[config.mk]
export PLATFORM = ihp-sg13g2
export DESIGN_NAME = snoop_bus_arbiter
export DESIGN_NICKNAME = d
export VERILOG_FILES = /design/src/rtl/snoop_bus_arbiter.sv
export SDC_FILE = /design/constraint.sdc
export NUM_CORES = 1
export LEC_CHECK = 0
export ABC_AREA = 0
export BUFFER_PORTS_ARGS = -buffer_cell sg13g2_buf_4
export CORE_ASPECT_RATIO = 1.75
export CORE_MARGIN = 24
export CORE_UTILIZATION = 45
export CTS_BUF_LIST = sg13g2_buf_2 sg13g2_buf_4 sg13g2_buf_8
export DETAILED_ROUTE_END_ITERATION = 12
export PLACE_DENSITY = 0.85
export SLEW_MARGIN = 40
export SYNTH_ARGS = -nofsm -noshare
export SYNTH_HDL_FRONTEND = slang
export SYNTH_SLANG_ARGS = --single-unit
export TNS_END_PERCENT = 20
[constraint.sdc]
create_clock -name clk -period 1.2 [get_ports clk]
set_input_delay 0.18 -clock clk [delete_from_list [all_inputs] [get_ports clk]]
set_output_delay 0.18 -clock clk [all_outputs]
set_load 0.02 [all_outputs]
[src/rtl/snoop_bus_arbiter.sv]
// Round-robin bus arbiter for two MSI cores: grants ownership, routes the owner's
// transaction to the other core's snoop port and returns hit/flush data to the owner.
module snoop_bus_arbiter #(
    parameter int MAX_TENURE = 64
) (
    input  logic        clk,
    input  logic        reset,
    input  logic        req_core_0,
    input  logic        req_core_1,
    output logic        grant_0,
    output logic        grant_1,
    input  logic [31:0] bus_data_out_0,
    input  logic [31:0] bus_data_out_1,
    input  logic [31:0] bus_address_out_0,
    input  logic [31:0] bus_address_out_1,
    input  logic [1:0]  bus_operation_out_0,
    input  logic [1:0]  bus_operation_out_1,
    input  logic        cache_hit_out_0,
    input  logic        cache_hit_out_1,
    input  logic        flush_out_0,
    input  logic        flush_out_1,
    output logic [31:0] bus_data_in_0,
    output logic [31:0] bus_data_in_1,
    output logic [31:0] bus_address_in_0,
    output logic [31:0] bus_address_in_1,
    output logic [1:0]  bus_operation_in_0,
    output logic [1:0]  bus_operation_in_1,
    output logic        cache_hit_in_0,
    output logic        cache_hit_in_1,
    output logic        owner,
    output logic        bus_busy,
    output logic        tenure_error
);

    typedef enum logic [1:0] {IDLE, OWN, TURN} state_t;

    localparam logic [1:0] OP_NONE = 2'b11;
    localparam logic [7:0] MAX_CNT = 8'(MAX_TENURE);

    state_t      state, state_next;
    logic        last_owner, last_owner_next;
    logic        owner_next, owner_req;
    logic [7:0]  count, count_next;
    logic        tenure_error_next, bus_busy_next;
    logic        grant_0_next, grant_1_next;
    logic [31:0] data_in_0_next, data_in_1_next;
    logic [31:0] address_in_0_next, address_in_1_next;
    logic [1:0]  operation_in_0_next, operation_in_1_next;
    logic        hit_in_0_next, hit_in_1_next;

    assign owner_req = owner ? req_core_1 : req_core_0;

    always_comb begin
        state_next        = state;
        owner_next        = owner;
        last_owner_next   = last_owner;
        count_next        = count;
        tenure_error_next = tenure_error;
        case (state)
            IDLE: begin
                // On a tie the core that did not own the bus last time wins
                if (req_core_0 && (!req_core_1 || last_owner)) begin
                    owner_next = 1'b0;
                end else if (req_core_1) begin
                    owner_next = 1'b1;
                end
                if (req_core_0 || req_core_1) begin
                    state_next      = OWN;
                    last_owner_next = owner_next;
                    count_next      = 8'd1;
                end
            end
            OWN: begin
                if (!owner_req) begin
                    state_next = TURN;
                    count_next = '0;
                end else begin
                    if (count != MAX_CNT) count_next = count + 8'd1;
                    if (count_next == MAX_CNT) tenure_error_next = 1'b1;
                end
            end
            TURN:    state_next = IDLE;
            default: state_next = IDLE;
        endcase
    end

    always_comb begin
        grant_0_next        = (state_next == OWN) && !owner_next;
        grant_1_next        = (state_next == OWN) && owner_next;
        bus_busy_next       = (state_next != IDLE);
        data_in_0_next      = '0;
        data_in_1_next      = '0;
        address_in_0_next   = '0;
        address_in_1_next   = '0;
        operation_in_0_next = OP_NONE;
        operation_in_1_next = OP_NONE;
        hit_in_0_next       = 1'b0;
        hit_in_1_next       = 1'b0;
        // Routing only while a tenure continues; grant and release edges show idle values
        if (state == OWN && state_next == OWN) begin
            if (!owner) begin
                address_in_1_next   = bus_address_out_0;
                operation_in_1_next = bus_operation_out_0;
                data_in_1_next      = bus_data_out_0;
                hit_in_0_next       = cache_hit_out_1;
                data_in_0_next      = flush_out_1 ? bus_data_out_1 : '0;
            end else begin
                address_in_0_next   = bus_address_out_1;
                operation_in_0_next = bus_operation_out_1;
                data_in_0_next      = bus_data_out_1;
                hit_in_1_next       = cache_hit_out_0;
                data_in_1_next      = flush_out_0 ? bus_data_out_0 : '0;
            end
        end
    end

    always_ff @(posedge clk) begin
        if (reset) begin
            state              <= IDLE;
            owner              <= 1'b0;
            last_owner         <= 1'b1;
            count              <= '0;
            tenure_error       <= 1'b0;
            bus_busy           <= 1'b0;
            grant_0            <= 1'b0;
            grant_1            <= 1'b0;
            bus_data_in_0      <= '0;
            bus_data_in_1      <= '0;
            bus_address_in_0   <= '0;
            bus_address_in_1   <= '0;
            bus_operation_in_0 <= OP_NONE;
            bus_operation_in_1 <= OP_NONE;
            cache_hit_in_0     <= 1'b0;
            cache_hit_in_1     <= 1'b0;
        end else begin
            state              <= state_next;
            owner              <= owner_next;
            last_owner         <= last_owner_next;
            count              <= count_next;
            tenure_error       <= tenure_error_next;
            bus_busy           <= bus_busy_next;
            grant_0            <= grant_0_next;
            grant_1            <= grant_1_next;
            bus_data_in_0      <= data_in_0_next;
            bus_data_in_1      <= data_in_1_next;
            bus_address_in_0   <= address_in_0_next;
            bus_address_in_1   <= address_in_1_next;
            bus_operation_in_0 <= operation_in_0_next;
            bus_operation_in_1 <= operation_in_1_next;
            cache_hit_in_0     <= hit_in_0_next;
            cache_hit_in_1     <= hit_in_1_next;
        end
    end

endmodule
* Yosys cells after proc, flatten, opt, wreduce, memory -nomap -nowiden *
Cells that the tools add are included.

word-level totals
  bits in registers = 150
  input bits = 140
  output and inout port bits = 139
  logic and storage cells = 58

operators by class
  add/subtract/negate cells = 1
  equal/unequal tests = 5
  multiplexer cells = 17
  bitwise logic cells = 2
  reductions and logical operators = 17

operators with widths
  kind                   number
  $mux W32               4
  $mux W8                5
  $pmux W8 S2            1
  $add A8 B1 Y8 const B  1
  $eq A8 B7 Y1 const B   1
  $ne A8 B7 Y1 const B   1
  $reduce_or A3 Y1       2
  $eq A2 B1 Y1 const B   2
  $logic_and A1 B1 Y1    4
  $mux W1                4
  $mux W2                2
  $pmux W2 S2            1
  $reduce_and A2 Y1      2
  $reduce_bool A2 Y1     2
  $reduce_and A3 Y1      1
  $logic_not A1 Y1       2
  $logic_not A2 Y1       1
  $logic_or A1 B1 Y1     2
  $ne A2 B2 Y1 const B   1
  $not A1 Y1             2
  $reduce_or A2 Y1       1

* Depth between registers and ports, before layout *
Gate-level depths: netlist of the first run.

  word-level depth = 7
  depth in mapped cells = 6
  gate-level depth less buffers = 4

* Least setup slack after synthesis of the first run *
Ideal clock, no wire load.

  kind = register to register
  start point = register owner
  end point = register bus_address_in_1[23]
  library setup time = 116 ps
  arrival = 988 ps
  data required time = 1,084 ps
  setup slack = 96 ps
  cell stages (with the launch flop) = 7
  buffers on the path = 2
  clock period less this slack = 1,104 ps
  cells stage by stage = dfrbpq_1 mux2_2 nand3_1 buf_4 nor2_2 buf_8 and2_1

between the ends
  longest elaborated chain between the ends = 7

ends and longest elaborated chain
  element                         line  source
  from (decl)                     30    output logic owner,
  from (signal assigned)          137   owner <= owner_next;
  $mux W1                         51    assign owner_req = owner ? req_core_1 : req_core_0;
  $mux W2                         74    if (!owner_req) begin
  $pmux W2 S2                     59    case (state)
  $eq A2 B1 Y1                    100   if (state == OWN && state_next == OWN) begin
  $logic_and A1 B1 Y1             100
  $not A1 Y1 (no line)            --
  $reduce_or A3 Y1 (no line) (*)  --
  to (signal assigned)            147   bus_address_in_1 <= address_in_1_next;
  to (decl)                       25    output logic [31:0] bus_address_in_1,

Every way passes the cells marked *; elsewhere a longest branch is shown, timed or not.
A chain may end at the register's enable or synchronous reset.

* Worst setup path after layout of the first run *
  start point = register owner
  end point = register bus_address_in_0[15]

between the ends
  longest elaborated chain between the ends = 7
  elaborated cells between the ends (all ways) = 8
  those cells by class = eq/ne: 1; mux: 3; bitwise: 2; reduce/logical: 2

ends and longest elaborated chain
  element                         line  source
  $mux W1                         51
  $mux W2                         74
  $pmux W2 S2                     59
  $eq A2 B1 Y1                    100
  $logic_and A1 B1 Y1             100
  $not A1 Y1 (no line)            --
  $reduce_or A3 Y1 (no line) (*)  --
  to (signal assigned)            146   bus_address_in_0 <= address_in_0_next;
  to (decl)                       24    output logic [31:0] bus_address_in_0,

Marked as above.

==> results of run 1 <==
## critical path: stages (launching register included)
cell	delay [ps]
dfrbpq_2	190
mux2_2	150
nand3_1	120
buf_8	120
nor2_2	110
buf_8	100
buf_2	100
and2_1	110
## power by group through the flow
stage	Combinational, mW	Sequential, mW	Clock, mW
floorplan	0.168	7.01	0
global placement	0.595	6.96	0
detailed placement	0.613	6.97	0
CTS	0.621	6.91	4.59
global route	0.699	6.92	4.81
finish	0.647	6.91	4.54
## metrics by stage
| step | util [%] | worst slack (ps) | total power [mW] | area (um^2) |
|---|---|---|---|---|
| after floorplan | - | 96.3 | 7.18 | 10800 |
| after global placement | 70.6 | 41.9 | 7.56 | 14800 |
| after detailed placement | 70.7 | -124 | 7.58 | 14800 |
| after CTS | 76.5 | 0.278 | 12.1 | 16000 |
| after global routing | 77.1 | -4.53 | 12.4 | 16200 |
| final | 77.1 | 72.5 | 12.1 | 16200 |
## cell usage in the layout, fill, tap and decap left out, types with 3 or more instances in the layout
master	instances
nand4_1	3
dfrbpq_1	148
nor3_1	5
buf_2	8
and2_1	135
buf_8	57
a21o_1	6
inv_1	18
nor2_1	6
nand2_1	3
tiehi	150
buf_1	17
buf_4	280
nor2b_1	3
or2_1	3
nor4_1	6
nand3_1	6
o21ai_1	9
nand2b_1	4
mux2_1	3
## routing by layer
layer	vias to the layer above	track usage, %	wire length, um
Metal5	-	0	0
Metal4	0	0.235	453
Metal2	1884	25.0	15100
Metal1	2205	-	-
Metal3	66	14.3	11600
## synth_stat cells, types with 2 or more instances
master	instances	area, um^2
a21o_1	6	76.2
a21oi_1	2	18.1
a21oi_2	2	29.0
a221oi_1	2	29.0
and2_1	135	1220
and3_1	2	25.4
buf_8	12	283
dfrbpq_1	150	7350
inv_1	8	43.5
mux2_1	3	54.4
nand2_1	3	21.8
nand2b_1	4	36.3
nand3_1	6	54.4
nand3b_1	2	25.4
nand4_1	3	32.7
nor2_1	6	43.5
nor2_2	2	21.8
nor2b_1	3	27.2
nor3_1	5	45.4
nor4_1	6	65.3
o21ai_1	9	81.6
or2_1	3	27.2
## flip-flops by register name, summed over array words and instances (netlist names)
signal / flops
cache_hit_in_0: 1
tenure_error: 1
last_owner: 1
grant_0: 1
bus_busy: 1
bus_address_in_1: 32
cache_hit_in_1: 1
bus_operation_in_1: 2
bus_operation_in_0: 2
grant_1: 1
count: 8
state: 2
bus_address_in_0: 32
bus_data_in_1: 32
bus_data_in_0: 32
owner: 1
## worst min path at each step
stage | startpoint | to | cells past startpoint
2_1_floorplan | reset | count[0]$_SDFFE_PP0P_ | 1
3_3_place_gp | state[0]$_SDFF_PP0_ | state[1]$_SDFF_PP0_ | 2
3_5_place_dp | state[0]$_SDFF_PP0_ | state[1]$_SDFF_PP0_ | 2
4_1_cts | bus_data_out_1[14] | bus_data_in_0[14]$_SDFF_PP0_ | 2
5_1_grt | bus_data_out_1[1] | bus_data_in_0[1]$_SDFF_PP0_ | 2
6_report | bus_address_out_0[23] | bus_address_in_1[23]$_SDFF_PP0_ | 2
## timing repair
action	CTS	global route
hold buffers	0	2
setup buffers	1	3
endpoints found under the hold margin	0	2
pin swaps	1	2
resized for setup	4	12
setup endpoints to repair	22	106
## kinds of logic after synthesis
group	Yosys count	share of synthesized area, %
and+or+nand+nor	182	17.3
DFF	150	75.8
buffers and inverters	23	3.68
AOI/OAI and AO/OA	21	2.41
muxes	4	0.767
other	1	0.0748
## area by class of cell
type | count | area share (%)
Sequential cell | 150 | 45.5
Timing Repair Buffer | 315 | 27.7
Multi-Input combinational cell | 207 | 12.3
Clock buffer | 49 | 7.15
Tie cell | 150 | 6.74
Clock inverter | 10 | 0.337
Inverter | 8 | 0.269
==> results.sh, run 1 <==
export IMPL_wl_mm=27.2
export IMPL_drive_gt1_share_pct=39.7
export IMPL_gp_congestion=0.628
export IMPL_finalSetupViolCount=0
export IMPL_num_tap_cells=0
export IMPL_drt_iter0_drc=211
export IMPL_cp_end_kind="register"
export IMPL_timing_final_crit_period_ps=1130
export IMPL_cp_startpoint="owner$_SDFF_PP0_"
export IMPL_rsz0062_at_grt="yes"
export IMPL_diodes=0
export IMPL_ant_nets=0
export IMPL_p_seq_share_pct=57.1
export IMPL_cp_arrival_ps=1300
export IMPL_r2r_slack_ps=70
export IMPL_p_int_mw=10.3
export IMPL_final_net_count=1021
export IMPL_p_switching_mw=1.84
export IMPL_dpl_cell_count=824
export IMPL_n_fill_cell=776
export IMPL_finalHoldViolations=0
export IMPL_violations="max-fanout violations"
export IMPL_timing_hold_ws_ps=29.9
export IMPL_port_buffers=278
export IMPL_die_h_um=242
export IMPL_reg2reg_to="bus_address_in_0[15]$_SDFF_PP0_"
export IMPL_wl_per_cell_um=30.6
export IMPL_p_clk_share_pct=37.5
export IMPL_multi_input_comb_area_um2=1990
export IMPL_die_area_um2=38500
export IMPL_track_usage_pct=9.54
export IMPL_hp_class="primary input to register"
export IMPL_status="finished with violations"
export IMPL_vias=4155
export IMPL_final_setup_tns_ps=0
export IMPL_synthDistinctLibCells=29
export IMPL_htree_levels=5
export IMPL_clk_path_buf_depth=3
export IMPL_drv_cap=0
export IMPL_antenna_found_initial=0
export IMPL_vdd_ir_drop_max_mv=18.1
export IMPL_period_share_pct=94.0
export IMPL_syn_area_per_cell_um2=25.5
export IMPL_grt_pass1_wl_mm=38.8
export IMPL_cts_root_buffer="buf_8"
export IMPL_cts_sinks=150
export IMPL_relSlewSlack_pct=84.0
export IMPL_slew_viol_final=0
export IMPL_cts_buffers=49
export IMPL_worst_pin_slew_ps=400
export IMPL_core_um2=21000
export IMPL_synth_seq_area_share_pct=75.8
export IMPL_criticalPathCategory="register to register"
export IMPL_areaGrowthSynthToFinish_pct=66.6
export IMPL_crit_fanout=7
export IMPL_cts_clk_slew_worst_paths_ps=30
export IMPL_vias_per_cell=4.67
export IMPL_grt_overflow=0
export IMPL_drv_fanout=1
export IMPL_ff2ff_path_depth=7
export IMPL_insertion_delay_ps=300
export IMPL_register_area_um2=7350
export IMPL_syn_instance_count=381
export IMPL_cts_tree="done"
export IMPL_grt_max_degree=17
export IMPL_io_pins=279
export IMPL_rows=50
export IMPL_worstSetupEndpoint="bus_address_in_0[15]$_SDFF_PP0_"
export IMPL_r2r_start="owner$_SDFF_PP0_"
export IMPL_grt_pass1_vias=4498
export IMPL_p_leak_nw=470
export IMPL_powerDensity_nw_per_um2=749
export IMPL_clock_skew_ps=5.22
export IMPL_instances_no_fill=889
export IMPL_ys_ff_latch=150
export IMPL_netlist_area_um2=9700
export IMPL_synth_ff_type="dfrbpq_1"
export IMPL_drtPass1Iterations=4
export IMPL_place_hpwl_mm=22.2
export IMPL_ys_warn_count=1
export IMPL_drc=0
export IMPL_start_util_pct=46.3
export IMPL_worstSetupStartpointType="register"
export IMPL_timing_fmax_ghz=0.887
export IMPL_switching_share_pct=15.2
export IMPL_power_frac_comb_pct=5.3
export IMPL_cp_required_ps=1370
export IMPL_die_w_um=159
Note: power is estimated with default switching activity, not from simulation.
==> inputs of run 2 (changes only) <==
--- a/config.mk
+++ b/config.mk
@@ -5,14 +5,14 @@
 export SDC_FILE = /design/constraint.sdc
 export NUM_CORES = 1
 export LEC_CHECK = 0
-export ABC_AREA = 0
+export ABC_AREA = 1
 export BUFFER_PORTS_ARGS = -buffer_cell sg13g2_buf_4
 export CORE_ASPECT_RATIO = 1.75
 export CORE_MARGIN = 24
 export CORE_UTILIZATION = 45
 export CTS_BUF_LIST = sg13g2_buf_2 sg13g2_buf_4 sg13g2_buf_8
 export DETAILED_ROUTE_END_ITERATION = 12
-export PLACE_DENSITY = 0.85
+export PLACE_DENSITY = 0.84
 export SLEW_MARGIN = 40
 export SYNTH_ARGS = -nofsm -noshare
 export SYNTH_HDL_FRONTEND = slang
==> constraint.sdc (replaced) <==
create_clock -name clk -period 1.2 [get_ports clk]
set_input_delay 0.18 -clock clk [delete_from_list [all_inputs] [get_ports clk]]
set_output_delay 0.18 -clock clk [all_outputs]
set_load 0.005 [all_outputs]
==> run 2 against run 1 <==
The flow still finishes with violations (max-fanout violations). Register-to-register slack about the same. Die area increased by 3.6%. Utilization is 0.082 points lower. Maximum frequency about the same. Final area increased by 4.1%. Clock-buffer cell count unchanged. Routed wire length is 9.5% higher. Critical path depth grew 3. Non-clock buffer count rose by 19. Via count up 10%. Clock skew is 3.2 ps higher. Sequential share of layout area shrank 1.8 points.
==> results.sh, run 2 <==
export IMPL_status="finished with violations"
export IMPL_violations="max-fanout violations"
export IMPL_gp_congestion=0.644
export IMPL_vias=4586
export IMPL_rsz0062_at_grt="yes"
export IMPL_vias_per_cell=4.66
export IMPL_preCtsSetupSlack_ps=-15.5
export IMPL_criticalPathCategory="register to register"
export IMPL_synth_mux_area_share_pct=0
export IMPL_r2r_start="owner$_SDFF_PP0_"
export IMPL_port_buffers=278
export IMPL_cts_sinks=150
export IMPL_cp_required_ps=1380
export IMPL_dpl_cell_count=917
export IMPL_num_tap_cells=0
export IMPL_powerDensity_nw_per_um2=747
export IMPL_drive_gt1_share_pct=43.1
export IMPL_period_share_pct=93.9
export IMPL_synth_seq_area_share_pct=72.3
export IMPL_ff2ff_path_depth=10
export IMPL_track_usage_pct=10.1
export IMPL_die_w_um=162
export IMPL_cp_arrival_ps=1300
export IMPL_wl_mm=29.7
export IMPL_synthDistinctLibCells=22
export IMPL_place_area_um2=15500
export IMPL_yosys_top_cells_area="dfrbpq_1 (72%), nor2b_2 (7.5%), nor3_1 (5.9%)"
export IMPL_relSlewSlack_pct=92.1
export IMPL_cp_end_kind="register"
export IMPL_grt_pass1_wl_mm=42.1
export IMPL_p_leak_nw=476
export IMPL_cts_tree="done"
export IMPL_synth_commonest_cells="dfrbpq_1 (150), inv_1 (79), nor3_1 (66), nor2b_2 (60)"
export IMPL_worst_pin_slew_ps=199
export IMPL_core_um2=21800
export IMPL_drc=0
export IMPL_most_common_layout_cells="buf_4 (287), tiehi (150), dfrbpq_1 (149)"
export IMPL_die_area_um2=39900
export IMPL_final_net_count=1117
export IMPL_ys_warn_count=1
export IMPL_place_hpwl_mm=22.2
export IMPL_timing_final_ws_setup_ps=72.8
export IMPL_n_fill_cell=871
export IMPL_metal2Wirelength_mm=16.6
export IMPL_io_pins=279
export IMPL_metal4_length_um=369
export IMPL_wl_per_cell_um=30.2
export IMPL_insertion_delay_ps=300
export IMPL_cts_clk_slew_worst_paths_ps=30
export IMPL_worstHoldPathCells=3
export IMPL_syn_instance_count=463
export IMPL_start_util_pct=46.6
export IMPL_htree_levels=5
export IMPL_drv_fanout=1
export IMPL_cts_buffers=49
export IMPL_die_h_um=247
export IMPL_areaGrowthSynthToFinish_pct=65.5
export IMPL_cts_hold_buf=0
export IMPL_syn_area_per_cell_um2=22.0
export IMPL_mostFrequentLayoutCell="buf_4"
export IMPL_whs_endpoint="bus_data_in_1[13]$_SDFF_PP0_"
export IMPL_antenna_found_initial=0
export IMPL_clock_skew_ps=8.43
export IMPL_ant_nets=0
export IMPL_drtPass1Iterations=4
export IMPL_diodes=0
export IMPL_wl_metal3_mm=12.8
export IMPL_synth_compound_area_share_pct=1.61
export IMPL_r2r_slack_ps=70
export IMPL_design_area_um2=16800
export IMPL_drv_cap=0
export IMPL_drt_iter0_drc=228
export IMPL_crit_fanout=7
export IMPL_worstSetupStartpointType="register"
export IMPL_synth_xor_area_share_pct=0.286
export IMPL_netlist_area_um2=10200
export IMPL_grt_overflow=0
export IMPL_grt_pass1_vias=4770
export IMPL_timing_final_crit_period_ps=1130
export IMPL_rows=51
export IMPL_clk_path_buf_depth=3
export IMPL_synth_ff_type="dfrbpq_1"
export IMPL_worstHoldStart="bus_data_out_0[13]"
export IMPL_hp_class="primary input to register"
export IMPL_cts_root_buffer="buf_8"
export IMPL_grt_max_degree=17
export IMPL_instances_no_fill=985
export IMPL_timing_fmax_ghz=0.887
export IMPL_synth_top_area_cell="dfrbpq_1"
export IMPL_synth_comb_area_leader="simple AND/OR/NAND/NOR gates"
export IMPL_reg2reg_to="bus_address_in_1[10]$_SDFF_PP0_"
export IMPL_finalSetupViolCount=0
export IMPL_ys_ff_latch=150
export IMPL_synthSimpleGateAreaFrac_pct=18.5
export IMPL_synth_most_common_cell="dfrbpq_1"
export IMPL_finalHoldViolations=0
export IMPL_vdd_ir_drop_max_mv=21.7
export IMPL_slew_viol_final=0
export IMPL_synthDominantCellAreaShare_pct=72.3
==> run 2: changes by cell type after synthesis, sizes merged, moves of 3 or more <==
| cell | delta |
|---|---|
| mux2 | -4 |
| nor2 | +14 |
| nor4 | -6 |
| or2 | -3 |
| nor2b | +67 |
| nand2 | +16 |
| nor3 | +61 |
| and2 | -134 |
| inv | +74 |
| buf | +5 |
| nand3 | -3 |
| a21o | -6 |
| o21ai | +3 |
==> run 2: cells by family (layout without fill, tap and decap cells) <==
kind of cell	count (synthesis)	in the layout
compound gates	18	18
simple gates	190	190
xor+xnor	2	2
buf+inv	102	475
flops	150	150
other cells	1	150
==> run 2: critical path, cell delays in order (launching register included) <==
cell and delay (ps):
dfrbpq_2 210, nand2_2 60, o21ai_1 50, nand2_1 100, nor2_2 100, inv_4 60, nor2_2 100, inv_4 70
buf_4 100, buf_8 90, nor2b_2 60
==> run 2: power by group <==
| group | total, mW | internal, mW | switching (mW) |
|---|---|---|---|
| sequential | 7.01 | 6.97 | 0.0401 |
| clock | 4.61 | 3.01 | 1.60 |
| combinational | 0.954 | 0.552 | 0.401 |
==> run 2: per-stage QoR <==
stage | TNS [ps] | utilization [%] | power (mW) | hold WS (ps)
final | 0 | 77.0 | 12.6 | 32.0
after detailed placement | -28.6 | 71.0 | 7.96 | 291
after global placement | 0 | 71.0 | 7.94 | 290
after global routing | -112 | 77.0 | 13.0 | 4.39
after CTS | 0 | 76.7 | 12.6 | 14.8
after floorplan | 0 | - | 7.41 | 268
==> run 2: timing repair <==
| action | CTS | global route |
|---|---|---|
| pin swaps | 3 | 8 |
| resized for setup | 3 | 8 |
| setup buffers | 4 | 7 |
| endpoints found under the setup margin | 1 | 42 |
==> run 2: layout make-up <==
class                   count  area (um^2)  area share (%)
tie cells                 150         1090            6.47
inverters                  82          463            2.75
clock inverters            10         54.4           0.324
flip-flops and latches    150         7350            43.7
multi-input cells         210         2100            12.5
repair buffers            334         4620            27.4
clock buffers              49         1160            6.87
==> run 2: metal layers <==
layer | vias to the layer above | GRT usage [%] | share of wire, %
Metal1 | 2433 | - | -
Metal2 | 2088 | 27.0 | 56
Metal3 | 65 | 14.7 | 43
Metal4 | 0 | 0.101 | 1.2
Metal5 | - | 0 | 0
==> run 2: worst max-delay path by stage <==
stage,from,to,slack (ps),cells past startpoint
2_1_floorplan,owner$_SDFF_PP0_,bus_address_in_1[10]$_SDFF_PP0_,150,9
3_3_place_gp,req_core_0,bus_address_in_0[8]$_SDFF_PP0_,10,10
3_5_place_dp,req_core_0,bus_address_in_0[8]$_SDFF_PP0_,-20,10
4_1_cts,owner$_SDFF_PP0_,tenure_error$_SDFFE_PP0P_,5,13
5_1_grt,owner$_SDFF_PP0_,tenure_error$_SDFFE_PP0P_,-30,11
6_report,owner$_SDFF_PP0_,bus_address_in_1[10]$_SDFF_PP0_,70,10
==> inputs of run 3 (changes only) <==
--- a/config.mk
+++ b/config.mk
@@ -6,7 +6,7 @@
 export NUM_CORES = 1
 export LEC_CHECK = 0
 export ABC_AREA = 1
-export BUFFER_PORTS_ARGS = -buffer_cell sg13g2_buf_4
+export BUFFER_PORTS_ARGS = -buffer_cell sg13g2_buf_1
 export CORE_ASPECT_RATIO = 1.75
 export CORE_MARGIN = 24
 export CORE_UTILIZATION = 45
==> run 3 against run 2 <==
The run still ends with max-fanout violations unresolved. Routed wire length decreased by 17%. Clock-buffer cell count did not move. Cell count down 1.2%. Global-route usage is 1.7 points lower. Critical path type unchanged. Largest power group unchanged.
==> results.sh, run 3 (same netlist as run 2, synthesis figures left out) <==
export IMPL_status="finished with violations"
export IMPL_violations="max-fanout violations"
export IMPL_p_seq_share_pct=57.5
export IMPL_diodes=0
export IMPL_vias_per_cell=4.32
export IMPL_place_hpwl_mm=20.3
export IMPL_metal2Wirelength_mm=12.9
export IMPL_wl_mm=24.6
export IMPL_drv_cap=0
export IMPL_vias=4204
export IMPL_cp_depth=9
export IMPL_core_um2=21800
export IMPL_relSlewSlack_pct=87.0
export IMPL_path_cells="nand2_1, o21ai_1, nand2_2, nor2_2, inv_4, nor2_2, inv_4, buf_2, nor2b_2"
export IMPL_cp_arrival_ps=1250
export IMPL_drtPass1Iterations=4
export IMPL_cp_required_ps=1370
export IMPL_switching_share_pct=15.5
export IMPL_die_area_um2=39900
export IMPL_start_util_pct=46.6
export IMPL_drc=0
export IMPL_criticalPathCategory="register to register"
export IMPL_cp_top_family="simple AND/OR/NAND/NOR gates"
export IMPL_slew_viol_final=0
export IMPL_grt_max_degree=17
export IMPL_timing_hold_ws_ps=29.3
export IMPL_mostFrequentLayoutCell="buf_1"
export IMPL_clock_skew_ps=4.20
export IMPL_insertion_delay_ps=290
export IMPL_max_stage_delay_ps=210
export IMPL_utilization_pct=67.0
export IMPL_clk_path_buf_depth=3
export IMPL_timing_final_crit_period_ps=1090
export IMPL_cts_root_buffer="buf_8"
export IMPL_p_int_mw=10.3
export IMPL_final_net_count=1105
export IMPL_grt_overflow=0
export IMPL_ff2ff_path_depth=9
export IMPL_die_h_um=247
export IMPL_timing_fmax_ghz=0.921
export IMPL_p_leak_nw=548
export IMPL_p_clk_share_pct=37.0
export IMPL_cts_sinks=150
export IMPL_most_common_layout_cells="buf_1 (296), dfrbpq_1 (150), tiehi (150)"
export IMPL_metal4_length_um=749
export IMPL_powerDensity_nw_per_um2=831
export IMPL_vdd_ir_drop_max_mv=13.4
export IMPL_cp_slowest_cell="dfrbpq_1"
export IMPL_cts_tree="done"
export IMPL_ant_nets=0
export IMPL_areaGrowthSynthToFinish_pct=43.9
export IMPL_wl_metal3_mm=11.0
export IMPL_worstHoldPathCells=3
export IMPL_cts_buffers=49
export IMPL_drv_fanout=1
export IMPL_cts_clk_slew_worst_paths_ps=20
export IMPL_finalSetupViolCount=0
export IMPL_rsz0062_at_grt="yes"
export IMPL_cp_end_kind="register"
export IMPL_io_pins=279
export IMPL_worst_pin_slew_ps=325
export IMPL_worstSetupStartpointType="register"
export IMPL_crit_fanout=8
export IMPL_num_tap_cells=0
export IMPL_antenna_found_initial=0
export IMPL_track_usage_pct=8.41
export IMPL_power_frac_comb_pct=5.5
export IMPL_period_share_pct=90.5
export IMPL_port_buffers=278
export IMPL_grt_pass1_vias=4440
export IMPL_htree_levels=5
export IMPL_die_w_um=162
export IMPL_grt_pass1_wl_mm=35.6
export IMPL_preCtsSetupSlack_ps=-25.2
export IMPL_drt_iter0_drc=221
export IMPL_timing_final_ws_setup_ps=114
export IMPL_p_switching_mw=1.88
export IMPL_wl_per_cell_um=25.3
export IMPL_hp_class="primary input to register"
export IMPL_drive_gt1_share_pct=14.7
export IMPL_finalHoldViolations=0
export IMPL_gp_congestion=0.627
export IMPL_rows=51
export IMPL_cp_buffers_inverters=3
[run 3: changes by cell type in the layout (fill, tap and decap cells not counted), moves of 3 or more]
cell,delta
nor2_1,+4
buf_2,+6
buf_1,+265
nor2_2,-4
buf_8,-3
buf_4,-280
[run 3: metrics by stage]
stage | instance area (um^2) | std cells | power, mW | setup TNS [ps]
2_1_floorplan | 11200 | 612 | 7.41 | 0
3_3_place_gp | 13400 | 911 | 7.69 | 0
3_5_place_dp | 13400 | 911 | 7.70 | -40.3
4_1_cts | 14600 | 970 | 12.2 | 0
5_1_grt | 14600 | 973 | 12.6 | -8.35
6_report | 14600 | 973 | 12.2 | 0
[run 3: timing repair]
| item | in CTS | in global routing |
|---|---|---|
| resized for setup | 0 | 9 |
| hold buffers | 0 | 1 |
| setup buffers | 0 | 2 |
| setup endpoints to repair | 0 | 87 |
| endpoints found under the hold margin | 0 | 1 |
[run 3: area by class of cell]
cell class	count	area, um^2
flip-flops and latches	150	7350
fillers	999	7200
repair buffers	322	2430
multi-input cells	210	2090
clock buffers	49	1160
tie cells	150	1090
inverters	82	463
clock inverters	10	54.4
[run 3: worst paths after layout]
| check | startpoint | endpoint | slack, ps |
|---|---|---|---|
| setup / recovery | owner$_SDFF_PP0_ | bus_address_in_1[25]$_SDFF_PP0_ | 110 |
| hold / removal | bus_data_out_0[5] | bus_data_in_1[5]$_SDFF_PP0_ | 30 |
| setup reg to reg | owner$_SDFF_PP0_ | bus_address_in_1[25]$_SDFF_PP0_ | 110 |
| hold reg to reg | tenure_error$_SDFFE_PP0P_ | tenure_error$_SDFFE_PP0P_ | 300 |
[run 3: per-layer routing]
| metal | track usage [%] | part of all wire, % |
|---|---|---|
| Metal2 | 21.3 | 52 |
| Metal3 | 13.0 | 44 |
| Metal4 | 0.168 | 3.0 |
| Metal5 | 0 | 0 |
[run 3: power by group through the flow]
stage                     Sequential (mW)  Combinational, mW  Clock (mW)
after detailed placement             7.05              0.647           0
after CTS                            7.00              0.654        4.57
after floorplan                      7.06              0.346           0
final                                7.00              0.666        4.50
after global placement               7.05              0.639           0
after global routing                 7.00              0.750        4.82
[run 3: tightest hold or removal path: cells and delay by family]
family / cells / cell delay, ps
buffers and inverters: 2 / 80
and+or+nand+nor: 1 / 30
